This design was run with a modified .lib file in place of the original IHP SG13G2 PDK's. Gate delays, capacitances and power were changed (see the excerpt below), so these are not the results of the original IHP SG13G2. The PDK's .lef, .gds and wire RC files are unchanged.

### src/rtl/mux16_scan_ctrl_pkg.sv
// Shared widths and state encodings for the mux16 scan sequencer.
package mux16_scan_ctrl_pkg;

  localparam int unsigned DATA_W = 16;
  localparam int unsigned SEL_W  = 4;

  typedef enum logic [1:0] {
    ST_IDLE = 2'd0,
    ST_SEND = 2'd1,
    ST_DONE = 2'd2
  } state_t;

endpackage

### src/rtl/mux16to1_using_4to1.sv
// 16:1 mux built as a two-level tree of 4:1 muxes.
module mux4to1 (
  input  logic [3:0] in,
  input  logic [1:0] sel,
  output logic       out
);

  assign out = in[sel];

endmodule

module mux16to1_using_4to1 (
  input  logic [15:0] in,
  input  logic [3:0]  sel,
  output logic        out
);

  logic [3:0] w_lvl1;

  mux4to1 u_m0 (.in(in[3:0]),   .sel(sel[1:0]), .out(w_lvl1[0]));
  mux4to1 u_m1 (.in(in[7:4]),   .sel(sel[1:0]), .out(w_lvl1[1]));
  mux4to1 u_m2 (.in(in[11:8]),  .sel(sel[1:0]), .out(w_lvl1[2]));
  mux4to1 u_m3 (.in(in[15:12]), .sel(sel[1:0]), .out(w_lvl1[3]));
  mux4to1 u_m4 (.in(w_lvl1),    .sel(sel[3:2]), .out(out));

endmodule

### src/rtl/mux16_scan_ctrl.sv
// Serialises a latched 16-bit word through the 16:1 mux by stepping sel
// over a wrap-around range, one bit per accepted valid/ready beat.
module mux16_scan_ctrl
  import mux16_scan_ctrl_pkg::*;
(
  input  logic              clk,
  input  logic              rst,
  input  logic              start,
  input  logic [DATA_W-1:0] data_in,
  input  logic [SEL_W-1:0]  first_sel,
  input  logic [SEL_W-1:0]  last_sel,
  output logic              out_bit,
  output logic              out_valid,
  input  logic              out_ready,
  output logic [SEL_W-1:0]  sel,
  output logic              busy,
  output logic              done
);

  state_t            r_state;
  state_t            w_state_nxt;
  logic [DATA_W-1:0] r_data;
  logic [SEL_W-1:0]  r_sel;
  logic [SEL_W-1:0]  r_last;
  logic              w_beat;

  assign w_beat = out_valid & out_ready;
  assign sel    = r_sel;

  always_comb begin
    w_state_nxt = ST_IDLE;
    out_valid   = 1'b0;
    busy        = 1'b0;
    done        = 1'b0;
    case (r_state)
      ST_IDLE: begin
        w_state_nxt = start ? ST_SEND : ST_IDLE;
      end
      ST_SEND: begin
        out_valid   = 1'b1;
        busy        = 1'b1;
        w_state_nxt = (out_ready && (r_sel == r_last)) ? ST_DONE : ST_SEND;
      end
      ST_DONE: begin
        busy        = 1'b1;
        done        = 1'b1;
        w_state_nxt = ST_IDLE;
      end
      default: w_state_nxt = ST_IDLE;
    endcase
  end

  always_ff @(posedge clk) begin
    if (rst) begin
      r_state <= ST_IDLE;
      r_data  <= '0;
      r_sel   <= '0;
      r_last  <= '0;
    end else begin
      r_state <= w_state_nxt;
      if ((r_state == ST_IDLE) && start) begin
        r_data <= data_in;
        r_sel  <= first_sel;
        r_last <= last_sel;
      end else if (w_beat && (r_sel != r_last)) begin
        // natural 4-bit overflow gives the 15 -> 0 wrap
        r_sel <= r_sel + 4'd1;
      end
    end
  end

  mux16to1_using_4to1 u_mux (
    .in  (r_data),
    .sel (r_sel),
    .out (out_bit)
  );

endmodule

### config.mk
export PLATFORM = ihp-sg13g2
export DESIGN_NAME = mux16_scan_ctrl
export DESIGN_NICKNAME = d
export VERILOG_FILES = /design/src/rtl/mux16_scan_ctrl_pkg.sv /design/src/rtl/mux16to1_using_4to1.sv /design/src/rtl/mux16_scan_ctrl.sv
export SDC_FILE = /design/constraint.sdc
export NUM_CORES = 1
export LEC_CHECK = 0
export ABC_CLOCK_PERIOD_IN_PS = 3800
export BUFFER_PORTS_ARGS = -buffer_cell sg13g2_buf_2
export CAP_MARGIN = 20
export CORE_UTILIZATION = 38
export CTS_CLUSTER_SIZE = 5
export DETAILED_ROUTE_END_ITERATION = 7
export GPL_TIMING_DRIVEN = 0
export LIB_FILES = /design/modified/sg13g2_stdcell_typ_1p20V_25C.lib
export PLACE_DENSITY = 0.56
export SLEW_MARGIN = 10
export SYNTH_ARGS = -nofsm -noshare
export SYNTH_HDL_FRONTEND = slang
export SYNTH_SLANG_ARGS = --single-unit
export TNS_END_PERCENT = 10
### constraint.sdc
create_clock -name clk -period 3.8 [get_ports clk]
set_input_delay 0.38 -clock clk [delete_from_list [all_inputs] [get_ports clk]]
set_output_delay 0.38 -clock clk [all_outputs]
set_load 0.05 [all_outputs]
### ihp-sg13g2_excerpts/config.mk
# Some lines of ihp-sg13g2/config.mk
# The design's config.mk overrides what is set with ?=.
export DONT_USE_CELLS += \
sg13g2_lgcp_1 \
sg13g2_sighold \
sg13g2_slgcp_1 \
sg13g2_dfrbp_2
export CORE_MARGIN ?= 17.5
export PLACE_DENSITY ?= 0.65
export MIN_ROUTING_LAYER    ?= Metal2
export MAX_ROUTING_LAYER    ?= Metal5
### ihp-sg13g2_excerpts/tech.lef
# Some lines of ihp-sg13g2/lef/sg13g2_tech.lef
LAYER Metal1
  TYPE ROUTING ;
  DIRECTION HORIZONTAL ;
  PITCH 0.42 ;
  WIDTH 0.16 ;
END Metal1
LAYER Metal2
  TYPE ROUTING ;
  DIRECTION VERTICAL ;
  PITCH 0.48 ;
  WIDTH 0.20 ;
END Metal2
LAYER Metal3
  TYPE ROUTING ;
  DIRECTION HORIZONTAL ;
  PITCH 0.42 ;
  WIDTH 0.20 ;
END Metal3
LAYER Metal4
  TYPE ROUTING ;
  DIRECTION VERTICAL ;
  PITCH 0.48 ;
  WIDTH 0.20 ;
END Metal4
LAYER Metal5
  TYPE ROUTING ;
  DIRECTION HORIZONTAL ;
  PITCH 0.42 ;
  WIDTH 0.20 ;
END Metal5
# Some lines of ihp-sg13g2/lef/sg13g2_stdcell.lef
SITE CoreSite
  CLASS CORE ;
  SIZE 0.48 BY 3.78 ;
END CoreSite
### ihp-sg13g2_excerpts/setRC.tcl
# Some lines of ihp-sg13g2/setRC.tcl
# kohm/um and pF/um, for estimates until the routed wires are extracted.
set_layer_rc -layer Metal2 -resistance 2.53519E-03 -capacitance 1.69121E-04
set_layer_rc -layer Metal3 -resistance 1.54329E-03 -capacitance 1.82832E-04
set_layer_rc -layer Metal4 -resistance 6.31424E-04 -capacitance 1.66454E-04
set_layer_rc -layer Metal5 -resistance 6.84051E-04 -capacitance 8.57431E-05
set_wire_rc -signal -resistance 2.07259E-03 -capacitance 1.73072E-04
set_wire_rc -clock -resistance 2.48603E-03 -capacitance 1.44812E-04
### ihp-sg13g2_excerpts/modified/cells.lib
/* Modified .lib (not the original IHP SG13G2 values) */
/* An excerpt, not the whole library; the values are the modified ones that the flow read. It holds,
   for a selection of cell families, the type with the most instances after synthesis of the first
   run. Some cells of the worst setup path after synthesis of the first run are included. Delay
   tables are given for some arcs of that path, cut to the rows and columns near its slews and
   loads. Of an arc's conditions, only those that set its delay on the path are kept. The other
   tables are samples, cut to their first index points. Everything else is left out. */
/* /design/modified/sg13g2_stdcell_typ_1p20V_25C.lib (modified) */
library (sg13g2_stdcell_typ_1p20V_25C) {
  delay_model : table_lookup;
  capacitive_load_unit (1,pf);
  leakage_power_unit : "1pW";
  time_unit : "1ns";
  voltage_unit : "1V";
  input_threshold_pct_fall : 50;
  input_threshold_pct_rise : 50;
  nom_voltage : 1.2;
  output_threshold_pct_fall : 50;
  output_threshold_pct_rise : 50;
  slew_lower_threshold_pct_fall : 20;
  slew_lower_threshold_pct_rise : 20;
  slew_upper_threshold_pct_fall : 80;
  slew_upper_threshold_pct_rise : 80;
  power_lut_template (POWER_7x7ds1) {
    variable_1 : input_transition_time;
    variable_2 : total_output_net_capacitance;
  }
  lu_table_template (TIMING_DELAY_7x7ds1) {
    variable_1 : input_net_transition;
    variable_2 : total_output_net_capacitance;
  }
  power_lut_template (passive_POWER_7x1ds1) {
    variable_1 : input_transition_time;
  }
  cell (sg13g2_a21oi_1) {
    area : 9.072;
    cell_leakage_power : 125.925;
    pin (Y) {
      direction : "output";
      function : "!((A1*A2)+B1)";
      max_capacitance : 0.3;
      timing () {
        related_pin : "B1";
        timing_sense : negative_unate;
        timing_type : combinational;
        when : "(A1 * !A2)";
        cell_rise (TIMING_DELAY_7x7ds1) {
          index_1 ("0.0966, 0.174");
          index_2 ("0.039, 0.0648, 0.108");
          values ( \
            "0.422484, 0.63065, 0.978357", \
            "0.470509, 0.678616, 1.02661" \
          );
        }
      }
      internal_power () {
        related_pin : "B1";
        rise_power (POWER_7x7ds1) {
          index_1 ("0.0186, 0.0966");
          index_2 ("0.001, 0.0234");
          values ( \
            "0.00180792, 0.00216864", \
            "0.00176, 0.00196801" \
          );
        }
      }
    }
    pin (A1) {
      direction : "input";
      capacitance : 0.00424963;
    }
    pin (A2) {
      direction : "input";
      capacitance : 0.00429978;
    }
    pin (B1) {
      direction : "input";
      capacitance : 0.00405839;
    }
  }
  cell (sg13g2_and3_1) {
    area : 12.7008;
    cell_leakage_power : 79.1975;
    pin (X) {
      direction : "output";
      function : "(A*B*C)";
      max_capacitance : 0.3;
      timing () {
        related_pin : "A";
        timing_sense : positive_unate;
        timing_type : combinational;
        cell_rise (TIMING_DELAY_7x7ds1) {
          index_1 ("0.0186, 0.0966");
          index_2 ("0.001, 0.0234");
          values ( \
            "0.0916984, 0.168818", \
            "0.124134, 0.201774" \
          );
        }
      }
    }
    pin (A) {
      direction : "input";
      capacitance : 0.00319501;
    }
    pin (B) {
      direction : "input";
      capacitance : 0.00316816;
    }
    pin (C) {
      direction : "input";
      capacitance : 0.00317832;
    }
  }
  cell (sg13g2_buf_1) {
    area : 7.2576;
    cell_leakage_power : 92.6663;
    pin (X) {
      direction : "output";
      function : "A";
      max_capacitance : 0.3;
    }
    pin (A) {
      direction : "input";
      capacitance : 0.00242183;
    }
  }
  cell (sg13g2_buf_2) {
    area : 9.072;
    pin (X) {
      direction : "output";
      function : "A";
      max_capacitance : 0.6;
      timing () {
        related_pin : "A";
        timing_sense : positive_unate;
        timing_type : combinational;
        cell_rise (TIMING_DELAY_7x7ds1) {
          index_1 ("0.174, 0.3294, 0.6408");
          index_2 ("0.001, 0.0468");
          values ( \
            "0.11891, 0.192333", \
            "0.15432, 0.232014", \
            "0.202946, 0.290626" \
          );
        }
      }
    }
    pin (A) {
      direction : "input";
      capacitance : 0.00280261;
    }
  }
  cell (sg13g2_dfrbpq_1) {
    area : 48.9888;
    cell_leakage_power : 530.937;
    pin (Q) {
      direction : "output";
      function : "IQ";
      max_capacitance : 0.3;
      timing () {
        related_pin : "CLK";
        timing_sense : non_unate;
        timing_type : rising_edge;
        cell_rise (TIMING_DELAY_7x7ds1) {
          index_1 ("0.0186, 0.0966");
          index_2 ("0.039, 0.0648");
          values ( \
            "0.389362, 0.495011", \
            "0.445607, 0.55073" \
          );
        }
      }
    }
    pin (CLK) {
      direction : "input";
      capacitance : 0.00362828;
      internal_power () {
        rise_power (passive_POWER_7x1ds1) {
          index_1 ("0.0186, 0.0966");
          values ( \
            "0.00729089, 0.00703593" \
          );
        }
      }
    }
    pin (D) {
      direction : "input";
      capacitance : 0.0018597;
    }
    pin (RESET_B) {
      direction : "input";
      capacitance : 0.00666352;
    }
    ff (IQ,IQN) {
      clear : "RESET_B'";
      clocked_on : "CLK";
      next_state : "D";
    }
  }
  cell (sg13g2_inv_1) {
    area : 5.4432;
    cell_leakage_power : 64.2633;
    pin (Y) {
      direction : "output";
      function : "!(A)";
      max_capacitance : 0.3;
      timing () {
        related_pin : "A";
        timing_sense : negative_unate;
        timing_type : combinational;
        cell_rise (TIMING_DELAY_7x7ds1) {
          index_1 ("0.0186, 0.0966");
          index_2 ("0.001, 0.0234");
          values ( \
            "0.0248833, 0.102725", \
            "0.0481984, 0.154129" \
          );
        }
      }
    }
    pin (A) {
      direction : "input";
      capacitance : 0.00349829;
    }
  }
  cell (sg13g2_mux2_1) {
    area : 18.144;
    pin (X) {
      direction : "output";
      function : "(!S*A0)+(S*A1)";
      max_capacitance : 0.3;
      timing () {
        related_pin : "A0";
        timing_sense : positive_unate;
        timing_type : combinational;
        cell_rise (TIMING_DELAY_7x7ds1) {
          index_1 ("0.0186, 0.0966");
          index_2 ("0.001, 0.0234");
          values ( \
            "0.132196, 0.250364", \
            "0.191621, 0.310345" \
          );
        }
      }
    }
    pin (A0) {
      direction : "input";
      capacitance : 0.0035313;
    }
    pin (A1) {
      direction : "input";
      capacitance : 0.00366345;
    }
    pin (S) {
      direction : "input";
      capacitance : 0.00641389;
    }
  }
  cell (sg13g2_mux4_1) {
    area : 38.1024;
    cell_leakage_power : 316.183;
    pin (X) {
      direction : "output";
      function : "(A0*(!S0*!S1))+(A1*(S0*!S1))+(A2*(!S0*S1))+(A3*(S0*S1))";
      max_capacitance : 0.3;
      timing () {
        related_pin : "S0";
        timing_sense : positive_unate;
        timing_type : combinational;
        when : "(!A2 * A3 * S1)";
        cell_rise (TIMING_DELAY_7x7ds1) {
          index_1 ("0.0186, 0.0966, 0.174");
          index_2 ("0.001, 0.0234");
          values ( \
            "0.204804, 0.34206", \
            "0.269652, 0.407225", \
            "0.318859, 0.459143" \
          );
        }
      }
    }
    pin (A0) {
      direction : "input";
      capacitance : 0.00353365;
    }
    pin (A1) {
      direction : "input";
      capacitance : 0.00350487;
    }
    pin (A2) {
      direction : "input";
      capacitance : 0.00353193;
    }
    pin (A3) {
      direction : "input";
      capacitance : 0.00361037;
    }
    pin (S0) {
      direction : "input";
      capacitance : 0.010476;
    }
    pin (S1) {
      direction : "input";
      capacitance : 0.00637292;
    }
  }
  cell (sg13g2_nand2_1) {
    area : 7.2576;
    cell_leakage_power : 48.7474;
    pin (Y) {
      direction : "output";
      function : "!(A*B)";
      max_capacitance : 0.3;
      timing () {
        related_pin : "A";
        timing_sense : negative_unate;
        timing_type : combinational;
        cell_rise (TIMING_DELAY_7x7ds1) {
          index_1 ("0.0186, 0.0966, 0.174");
          index_2 ("0.001, 0.0234, 0.039");
          values ( \
            "0.0322596, 0.123342, 0.184736", \
            "0.062062, 0.183908, 0.247493", \
            "0.0769346, 0.231897, 0.303076" \
          );
        }
      }
      internal_power () {
        related_pin : "B";
        rise_power (POWER_7x7ds1) {
          index_1 ("0.0186, 0.0966, 0.174");
          index_2 ("0.001, 0.0234");
          values ( \
            "0.00159206, 0.00171248", \
            "0.00146756, 0.00160138", \
            "0.00156251, 0.00155105" \
          );
        }
      }
    }
    pin (A) {
      direction : "input";
      capacitance : 0.0032611;
    }
    pin (B) {
      direction : "input";
      capacitance : 0.00336528;
    }
  }
  cell (sg13g2_nor2_1) {
    area : 7.2576;
    pin (Y) {
      direction : "output";
      function : "!(A+B)";
      max_capacitance : 0.3;
      timing () {
        related_pin : "B";
        timing_sense : negative_unate;
        timing_type : combinational;
        cell_fall (TIMING_DELAY_7x7ds1) {
          index_1 ("0.0186, 0.0966, 0.174");
          index_2 ("0.001, 0.0234");
          values ( \
            "0.0331274, 0.111348", \
            "0.0652267, 0.180869", \
            "0.0823608, 0.232777" \
          );
        }
      }
    }
    pin (A) {
      direction : "input";
      capacitance : 0.00428736;
    }
    pin (B) {
      direction : "input";
      capacitance : 0.00411587;
    }
  }
  cell (sg13g2_nor2b_1) {
    area : 9.072;
    cell_leakage_power : 139.376;
    pin (Y) {
      direction : "output";
      function : "!(A+!B_N)";
      max_capacitance : 0.3;
    }
    pin (A) {
      direction : "input";
      capacitance : 0.00412211;
    }
    pin (B_N) {
      direction : "input";
      capacitance : 0.00319496;
    }
  }
  cell (sg13g2_o21ai_1) {
    area : 9.072;
    cell_leakage_power : 121.574;
    pin (Y) {
      direction : "output";
      function : "!((A1+A2)*B1)";
      max_capacitance : 0.3;
      timing () {
        related_pin : "A1";
        timing_sense : negative_unate;
        timing_type : combinational;
        cell_rise (TIMING_DELAY_7x7ds1) {
          index_1 ("0.0186, 0.0966");
          index_2 ("0.001, 0.0234");
          values ( \
            "0.0855571, 0.286243", \
            "0.122046, 0.327721" \
          );
        }
      }
    }
    pin (A1) {
      direction : "input";
      capacitance : 0.00387728;
    }
    pin (A2) {
      direction : "input";
      capacitance : 0.00384169;
    }
    pin (B1) {
      direction : "input";
      capacitance : 0.00369107;
    }
  }
  cell (sg13g2_or2_1) {
    area : 9.072;
    cell_leakage_power : 67.788;
    pin (X) {
      direction : "output";
      function : "(A+B)";
      max_capacitance : 0.3;
      timing () {
        related_pin : "A";
        timing_sense : positive_unate;
        timing_type : combinational;
        cell_rise (TIMING_DELAY_7x7ds1) {
          index_1 ("0.0186, 0.0966");
          index_2 ("0.001, 0.0234");
          values ( \
            "0.065949, 0.143139", \
            "0.109431, 0.187233" \
          );
        }
      }
    }
    pin (A) {
      direction : "input";
      capacitance : 0.00239469;
    }
    pin (B) {
      direction : "input";
      capacitance : 0.00222821;
    }
  }
  cell (sg13g2_tiehi) {
    area : 7.2576;
    cell_leakage_power : 52.8402;
    pin (L_HI) {
      direction : "output";
      function : "1";
    }
  }
  cell (sg13g2_xnor2_1) {
    area : 14.5152;
    cell_leakage_power : 118.808;
    pin (Y) {
      direction : "output";
      function : "!(A^B)";
      max_capacitance : 0.3;
      timing () {
        related_pin : "A";
        timing_sense : non_unate;
        timing_type : combinational;
        cell_rise (TIMING_DELAY_7x7ds1) {
          index_1 ("0.0186, 0.0966, 0.174");
          index_2 ("0.001, 0.0234");
          values ( \
            "0.0788743, 0.270302", \
            "0.11881, 0.316945", \
            "0.143618, 0.357232" \
          );
        }
      }
    }
    pin (A) {
      direction : "input";
      capacitance : 0.00556557;
    }
    pin (B) {
      direction : "input";
      capacitance : 0.00503743;
    }
  }
}
(results with the modified .lib)
# --- The excerpt's cells in the synthesized netlist of the first run ---
synth_cell_usage:
  columns: ["cell_type", "count", "area_um2"]
  rows:
  - ["nand2_1", 43, 312.1]
  - ["dfrbpq_1", 26, 1273.7]
  - ["a21oi_1", 26, 235.9]
  - ["o21ai_1", 7, 63.5]
  - ["buf_1", 6, 43.5]
  - ["xnor2_1", 5, 72.6]
  - ["mux4_1", 4, 152.4]
  - ["and3_1", 2, 25.4]
  - ["nor2b_1", 2, 18.1]
  - ["or2_1", 2, 18.1]
  - ["nor2_1", 2, 14.5]
  - ["inv_1", 2, 10.9]
  - ["mux2_1", 1, 18.1]
  - ["buf_2", 1, 9.1]
  - ["tiehi", 1, 7.3]
  - ["types not in the excerpt (11)", 16, 217.7]
  - ["total", 146, 2492.9]

# --- Cell delays on the worst setup path before layout of the first run ---
# Ideal clock, no wire load.
synth_launch:
  path_type: "register -> output"
  launch_clk_at_ns: 0.0000
synth_path_arcs:
  columns: ["cell_type", "arc", "edges", "input_slew_ns", "fanout", "load_cap_pF", "cell_delay_ns", "t_out_ns"]
  rows:
  - ["dfrbpq_1", "CLK to Q", "rise to rise", 0.0000, 2, 0.0528, 0.4327, 0.4327]
  - ["buf_2", "A to X", "rise to rise", 0.3250, 6, 0.0411, 0.2213, 0.6540]
  - ["mux4_1", "S0 to X", "rise to rise", 0.0991, 1, 0.0036, 0.2871, 0.9411]
  - ["mux2_1", "A0 to X", "rise to rise", 0.0645, 1, 0.0042, 0.1842, 1.1253]
  - ["nor2_1", "B to Y", "rise to fall", 0.0648, 1, 0.0040, 0.0654, 1.1907]
  - ["a21oi_1", "B1 to Y", "fall to rise", 0.1279, 1, 0.0500, 0.5306, 1.7214]
synth_path_end:
  arrival_time_ns: 1.7214
  required_ns: 3.4200
  path_slack_ns: 1.6986

(results with the modified .lib)
==> summary.txt, run 1 <==
Placement
  – Routability Congestion: 0.487
  – Port Buffers: 35
  – Dpl hpwl: 3790 um

Worst hold path
  – WHS Path Cells: 2
  – Hold Crit Start: rst
  – Hold Crit Class: in2reg
  – Hold endpoint: r_state[1]

Yosys
  – Synth Instances: 146
  – Mux cell area share after synthesis: 6.84%
  – Area leader, netlist: dfrbpq_1
  – Xor/xnor share of the synthesized area: 3.49%
  – Seq/Total Area, Yosys: 51.1%
  – Yosys top cell area share: 51.1%
  – Complex-gate fraction of the synthesized area: 12.4%
  – Dominant cells by area after synthesis: dfrbpq_1 (51%), nand2_1 (13%), a21oi_1 (9.5%)
  – Mean post-synth cell area: 17.1 um^2
  – Post-Syn Area: 2490 um^2
  – Register bit total from synthesis: 26
  – Yosys cell types: 26
  – Simple-gate portion of the synthesized area: 20.5%
  – Largest family of logic cells by synthesized area: simple AND/OR/NAND/NOR gates
  – Synth warnings: 1

Drt
  – Total Wirelength: 4580 um
  – Via Count: 1110
  – WL per Instance: 20.9 um
  – DR iter-0 viols: 23
  – DRC Markers: 0
  – Post-DRT Antenna Nets: 0
  – First-pass DRT Iterations: 3
  – Vias per cell: 5.07

Floorplanning
  – Die Y: 116 um
  – I/O Pins: 36
  – Core Box Area: 6400 um^2
  – # rows: 21
  – Die area: 13500 um^2
  – Horiz. Die Dim: 116 um
  – N_taps: 0
  – Effective utilization at floorplan: 38.9%

Finish
  – Nets: 247
  – Antenna Cells: 0
  – Most common cell after layout, fill and taps aside: nand2_1
  – Post-layout util: 49.0%
  – Most frequent cells in the layout: nand2_1 (43), buf_2 (36), a21oi_1 (26), dfrbpq_1 (26), tiehi (26)
  – Layout area overhead: 25.8%
  – Share of cells above drive strength 1: 21.5%

Timing
  – RSZ-0062 raised after global routing: false
  – Peak Freq: 484 MHz
  – Max-slew violations: 0
  – Final setup viols: 0
  – Setup TNS: 0 ps
  – Final Hold Viols: 0
  – Tcrit/Tclk final: 54.4%
  – Worst-margin pin slew: 321 ps
  – Worst Skew: 1.01 ps
  – Max-fanout violation count: 0
  – Slew Limit Headroom: 87.2%
  – Minimum clock period: 2070 ps

Run
  – Max-cap viol count: 0

Clocking
  – CTS tree: done
  – Setup Buffers After CTS: 0
  – Longest Clk Path Bufs: 2
  – CTS sink count: 26
  – CTS Hold Bufs: 0
  – TritonCTS Buffers: 5
  – Skew-Pair Late Insertion Delay: 200 ps
  – Worst-path clk slew: 60 ps
  – H-tree Lvls: 2
  – Cts repair resizes: 0
  – Clk root buf: buf_4

Critical path
  – Worst Reg2Reg Path Length in Cells: 5
  – CP Class: reg2out
  – Worst R2R Start: r_state[0]
  – Largest stage delay, worst path: 440 ps
  – Critical R2R Capture: sel[3]
  – CP max-delay cell: mux4_1
  – Critical path's most frequent cell: buf_2
  – Startpoint type of the worst setup path: flip-flop
  – Critical path arrival: 1690 ps
  – Worst setup EP type: output port
  – Critical-path maximum fanout: 6
  – Worst Path Required: 3420 ps
  – Worst R2R Setup Slack: 2050 ps
  – Critical path, cell by cell: buf_2 -> mux4_1 -> mux2_1 -> nor2_1 -> a21oi_1 -> buf_2

Global routing
  – Tot GR Track Use: 4.96%
  – Initial antenna violation count: 0
  – First-pass GRT wire length: 7440 um
  – Largest net degree at the start of global routing: 9
  – GRT overflow: 0
  – Vias in the first global route: 1229

Power
  – Peak supply drop: 0.917 mV
  – Leak pwr: 194 nW
  – Cell area power density: 160 nW/um^2

Status
  – Status: finished, final reports clean
-- registers in the layout (all words and copies together), names as in the netlist --
register,flops
r_last,4
sel,4
r_state,2
r_data,16
-- critical path: cells and delay by family (launching register included) --
kind	cells	cell delay [ps]
muxes	2	670
buffers and inverters	2	320
DFF	1	280
and+or+nand+nor	1	110
AOI/OAI and AO/OA	1	90
-- how the worst max path moves through the flow --
stage,start,to,slack [ps]
CTS,sel[0],out_bit,1710
finish,sel[0],out_bit,1730
global placement,sel[0],out_bit,1970
floorplan,sel[0],out_bit,1700
detailed placement,sel[0],out_bit,1960
global route,sel[0],out_bit,1630
-- stage by stage --
| step | area [um^2] | total power, mW | hold WS (ps) | std cells | setup WS [ps] |
|---|---|---|---|---|---|
| 2_1_floorplan | 2670 | 0.341 | 442 | 171 | 1700 |
| 5_1_grt | 3140 | 0.527 | 382 | 219 | 1630 |
| 3_3_place_gp | 2990 | 0.368 | 461 | 206 | 1970 |
| 6_report | 3140 | 0.502 | 401 | 219 | 1730 |
| 3_5_place_dp | 3040 | 0.372 | 462 | 212 | 1960 |
| 4_1_cts | 3140 | 0.508 | 396 | 219 | 1710 |
-- metal layers --
metal	wire length [um]	global-route usage [%]	part of all wire (%)	vias to the layer above
Metal5	0	0	0	-
Metal4	5	0	0.11	0
Metal3	1830	7.44	40	2
Metal2	2750	13.2	60	466
Metal1	-	-	-	642
-- Yosys cell counts --
master and instances:
buf_1 6, nand3b_1 1, mux4_1 4, xor2_1 1, buf_2 1, or2_1 2
buf_8 1, inv_1 2, tiehi 1, and2_1 2, mux2_1 1, nand2_1 43
a21oi_1 26, or2_2 1, nor2b_1 2, dfrbpq_1 26, o21ai_1 7, nand4_1 4
nor2_1 2, nor2_2 1, xnor2_1 5, and3_1 2, nor3_1 2, nand2b_1 1
buf_16 1, a22oi_1 1
-- report_power, final --
| part | switching, mW | total [mW] | internal [mW] |
|---|---|---|---|
| registers | 0.00912 | 0.267 | 0.258 |
| logic | 0.0614 | 0.100 | 0.0389 |
| clock network | 0.0704 | 0.135 | 0.0644 |
-- layout make-up --
cell class	count	area, um^2
Clock buffer	7	102
Inverter	2	10.9
Tie cell	26	189
Multi-Input combinational cell	108	1080
Buffer	9	122
Fill cell	404	3260
Sequential cell	26	1270
Timing Repair Buffer	41	361
-- cell families after synthesis --
family | count (synthesis)
other cells | 1
compound gates | 34
flops | 26
mux | 5
xor+xnor | 6
simple gates | 63
buf+inv | 11
Power figures use the tool's default switching activity.
==> run 2, diff against run 1 <==
--- a/config.mk
+++ b/config.mk
@@ -5,7 +5,7 @@
 export SDC_FILE = /design/constraint.sdc
 export NUM_CORES = 1
 export LEC_CHECK = 0
-export ABC_CLOCK_PERIOD_IN_PS = 3800
+export ABC_CLOCK_PERIOD_IN_PS = 1850
 export BUFFER_PORTS_ARGS = -buffer_cell sg13g2_buf_2
 export CAP_MARGIN = 20
 export CORE_UTILIZATION = 38
@@ -13,7 +13,7 @@
 export DETAILED_ROUTE_END_ITERATION = 7
 export GPL_TIMING_DRIVEN = 0
 export LIB_FILES = /design/modified/sg13g2_stdcell_typ_1p20V_25C.lib
-export PLACE_DENSITY = 0.56
+export PLACE_DENSITY = 0.59
 export SLEW_MARGIN = 10
 export SYNTH_ARGS = -nofsm -noshare
 export SYNTH_HDL_FRONTEND = slang
==> constraint.sdc (replaced) <==
create_clock -name clk -period 1.85 [get_ports clk]
set_input_delay 0.185 -clock clk [delete_from_list [all_inputs] [get_ports clk]]
set_output_delay 0.185 -clock clk [all_outputs]
set_load 0.05 [all_outputs]
(results with the modified .lib)
==> run 2 against run 1 <==
Clock-buffer cell count is the same. Critical path depth is the same. Wire length grew 0.24%. Critical endpoint unchanged. Highest routed layer unchanged.
==> summary.txt, run 2 (same netlist as run 1, synthesis figures left out) <==
Drt
  – Total Wirelength: 4600 um
  – Post-DRT Antenna Nets: 0
  – WL per Instance: 20.6 um
  – First-pass DRT Iterations: 4
  – Vias per cell: 5.06
  – DRC Markers: 0
  – Via Count: 1129
  – DR iter-0 viols: 73

Clocking
  – Skew-Pair Late Insertion Delay: 200 ps
  – Clk root buf: buf_4
  – CTS Hold Bufs: 0
  – Worst-path clk slew: 60 ps
  – CTS sink count: 26
  – Longest Clk Path Bufs: 2
  – TritonCTS Buffers: 5
  – CTS tree: done
  – H-tree Lvls: 2

Placement
  – Routability Congestion: 0.489
  – Port Buffers: 35
  – Dpl hpwl: 3750 um

Power
  – Final Power: 1.04 mW
  – Peak supply drop: 5.70 mV
  – Leak pwr: 191 nW
  – Cell area power density: 325 nW/um^2

Floorplanning
  – Die Y: 116 um
  – Core Box Area: 6400 um^2
  – Die area: 13500 um^2
  – # rows: 21
  – Horiz. Die Dim: 116 um
  – N_taps: 0
  – I/O Pins: 36
  – Effective utilization at floorplan: 38.9%

Finish
  – Register area: 1280 um^2
  – Fillers: 394
  – Layout area overhead: 28.8%
  – Antenna Cells: 0
  – Nets: 251
  – Share of cells above drive strength 1: 23.3%
  – Area of the multi-input gates: 1090 um^2
  – Most common cell after layout, fill and taps aside: nand2_1
  – Number of flip-flops in the largest register: 16
  – Most frequent cells in the layout: nand2_1 (42), buf_2 (35), tiehi (26)
  – Biggest register: r_data

Timing
  – Max-fanout violation count: 0
  – RSZ-0062 raised after global routing: true
  – Worst Skew: 2.73 ps
  – Final setup viols: 0
  – Tcrit/Tclk final: 94.5%
  – Peak Freq: 572 MHz
  – Minimum clock period: 1750 ps
  – Max-slew violations: 0
  – Slew Limit Headroom: 90.2%
  – Final Hold Viols: 0
  – Setup TNS: 0 ps
  – Worst-margin pin slew: 246 ps

Critical path
  – Worst Path Required: 1660 ps
  – Worst setup EP type: output port
  – Worst R2R Start: r_state[0]
  – Worst Reg2Reg Path Length in Cells: 6
  – Worst R2R Setup Slack: 180 ps
  – Critical R2R Capture: sel[3]
  – Startpoint type of the worst setup path: flip-flop
  – Critical path arrival: 1560 ps
  – CP Class: reg2out
  – Critical-path maximum fanout: 6

Worst hold path
  – Hold Crit Start: rst
  – Hold Crit Class: in2reg
  – Hold endpoint: r_state[0]
  – WHS Path Cells: 2

Global routing
  – First-pass GRT wire length: 7160 um
  – Initial antenna violation count: 0
  – Largest net degree at the start of global routing: 9
  – GRT overflow: 0
  – Vias in the first global route: 1163
  – Tot GR Track Use: 4.78%

Status
  – Status: finished, final reports clean

Run
  – Max-cap viol count: 0
[run 2: cell count changes in the layout (fill, tap and decap cells not counted)]
cell      delta
a21oi_1      -1
a21oi_2      +1
buf_1        +3
buf_2        -1
buf_8        +2
dfrbpq_1     -1
dfrbpq_2     +1
nand2_1      -1
nand2_2      +1
nor2_1       -1
nor2_2       +1
[run 2: area by class of cell]
| cell class | count | area share, % |
|---|---|---|
| tie cells | 26 | 5.88 |
| flip-flops and latches | 26 | 39.7 |
| plain buffers | 9 | 4.24 |
| repair buffers | 45 | 12.7 |
| inverters | 2 | 0.339 |
| clock buffers | 7 | 3.16 |
| multi-input cells | 108 | 34.0 |
[run 2: stage by stage]
step	cell area [um^2]	hold slack, ps	setup slack (ps)	utilization [%]	cells
2_1_floorplan	2680	277	10.9	-	171
3_3_place_gp	3000	412	144	46.8	206
3_5_place_dp	3040	418	134	47.5	212
4_1_cts	3160	192	9.67	49.3	219
5_1_grt	3210	192	-13.1	50.2	223
6_report	3210	195	101	50.2	223
[run 2: routing by layer]
layer   wire [um]  global-route usage, %  vias to the layer above
Metal1          -                      -                      651
Metal2       2640                   13.1                      465
Metal5          0                      0                        -
Metal4         72                      0                        0
Metal3       1880                   6.81                       13
[run 2: critical path, cell delays in order, from the launching register on]
cell,delay [ps]
dfrbpq_2,300
buf_8,100
mux4_1,380
mux2_1,250
nor2_2,120
a21oi_2,80
buf_8,130
[run 2: power by group]
part | total, mW | internal, mW | switching [mW]
clock | 0.274 | 0.132 | 0.142
combinational | 0.218 | 0.0896 | 0.129
sequential | 0.551 | 0.530 | 0.0201
[run 2: worst max path at each step]
stage | start | end | cells after the start
6_report | sel[0] | out_bit | 6
4_1_cts | sel[0] | out_bit | 6
3_3_place_gp | sel[3] | sel[3] | 5
2_1_floorplan | sel[0] | out_bit | 5
5_1_grt | sel[0] | out_bit | 6
3_5_place_dp | r_state[0] | sel[3] | 6
[run 2: repair_timing]
action	CTS	global route
pin swaps	0	3
setup buffers	0	4
gates resized for setup	3	4
endpoints found under the setup margin	1	4
gates cloned	0	0
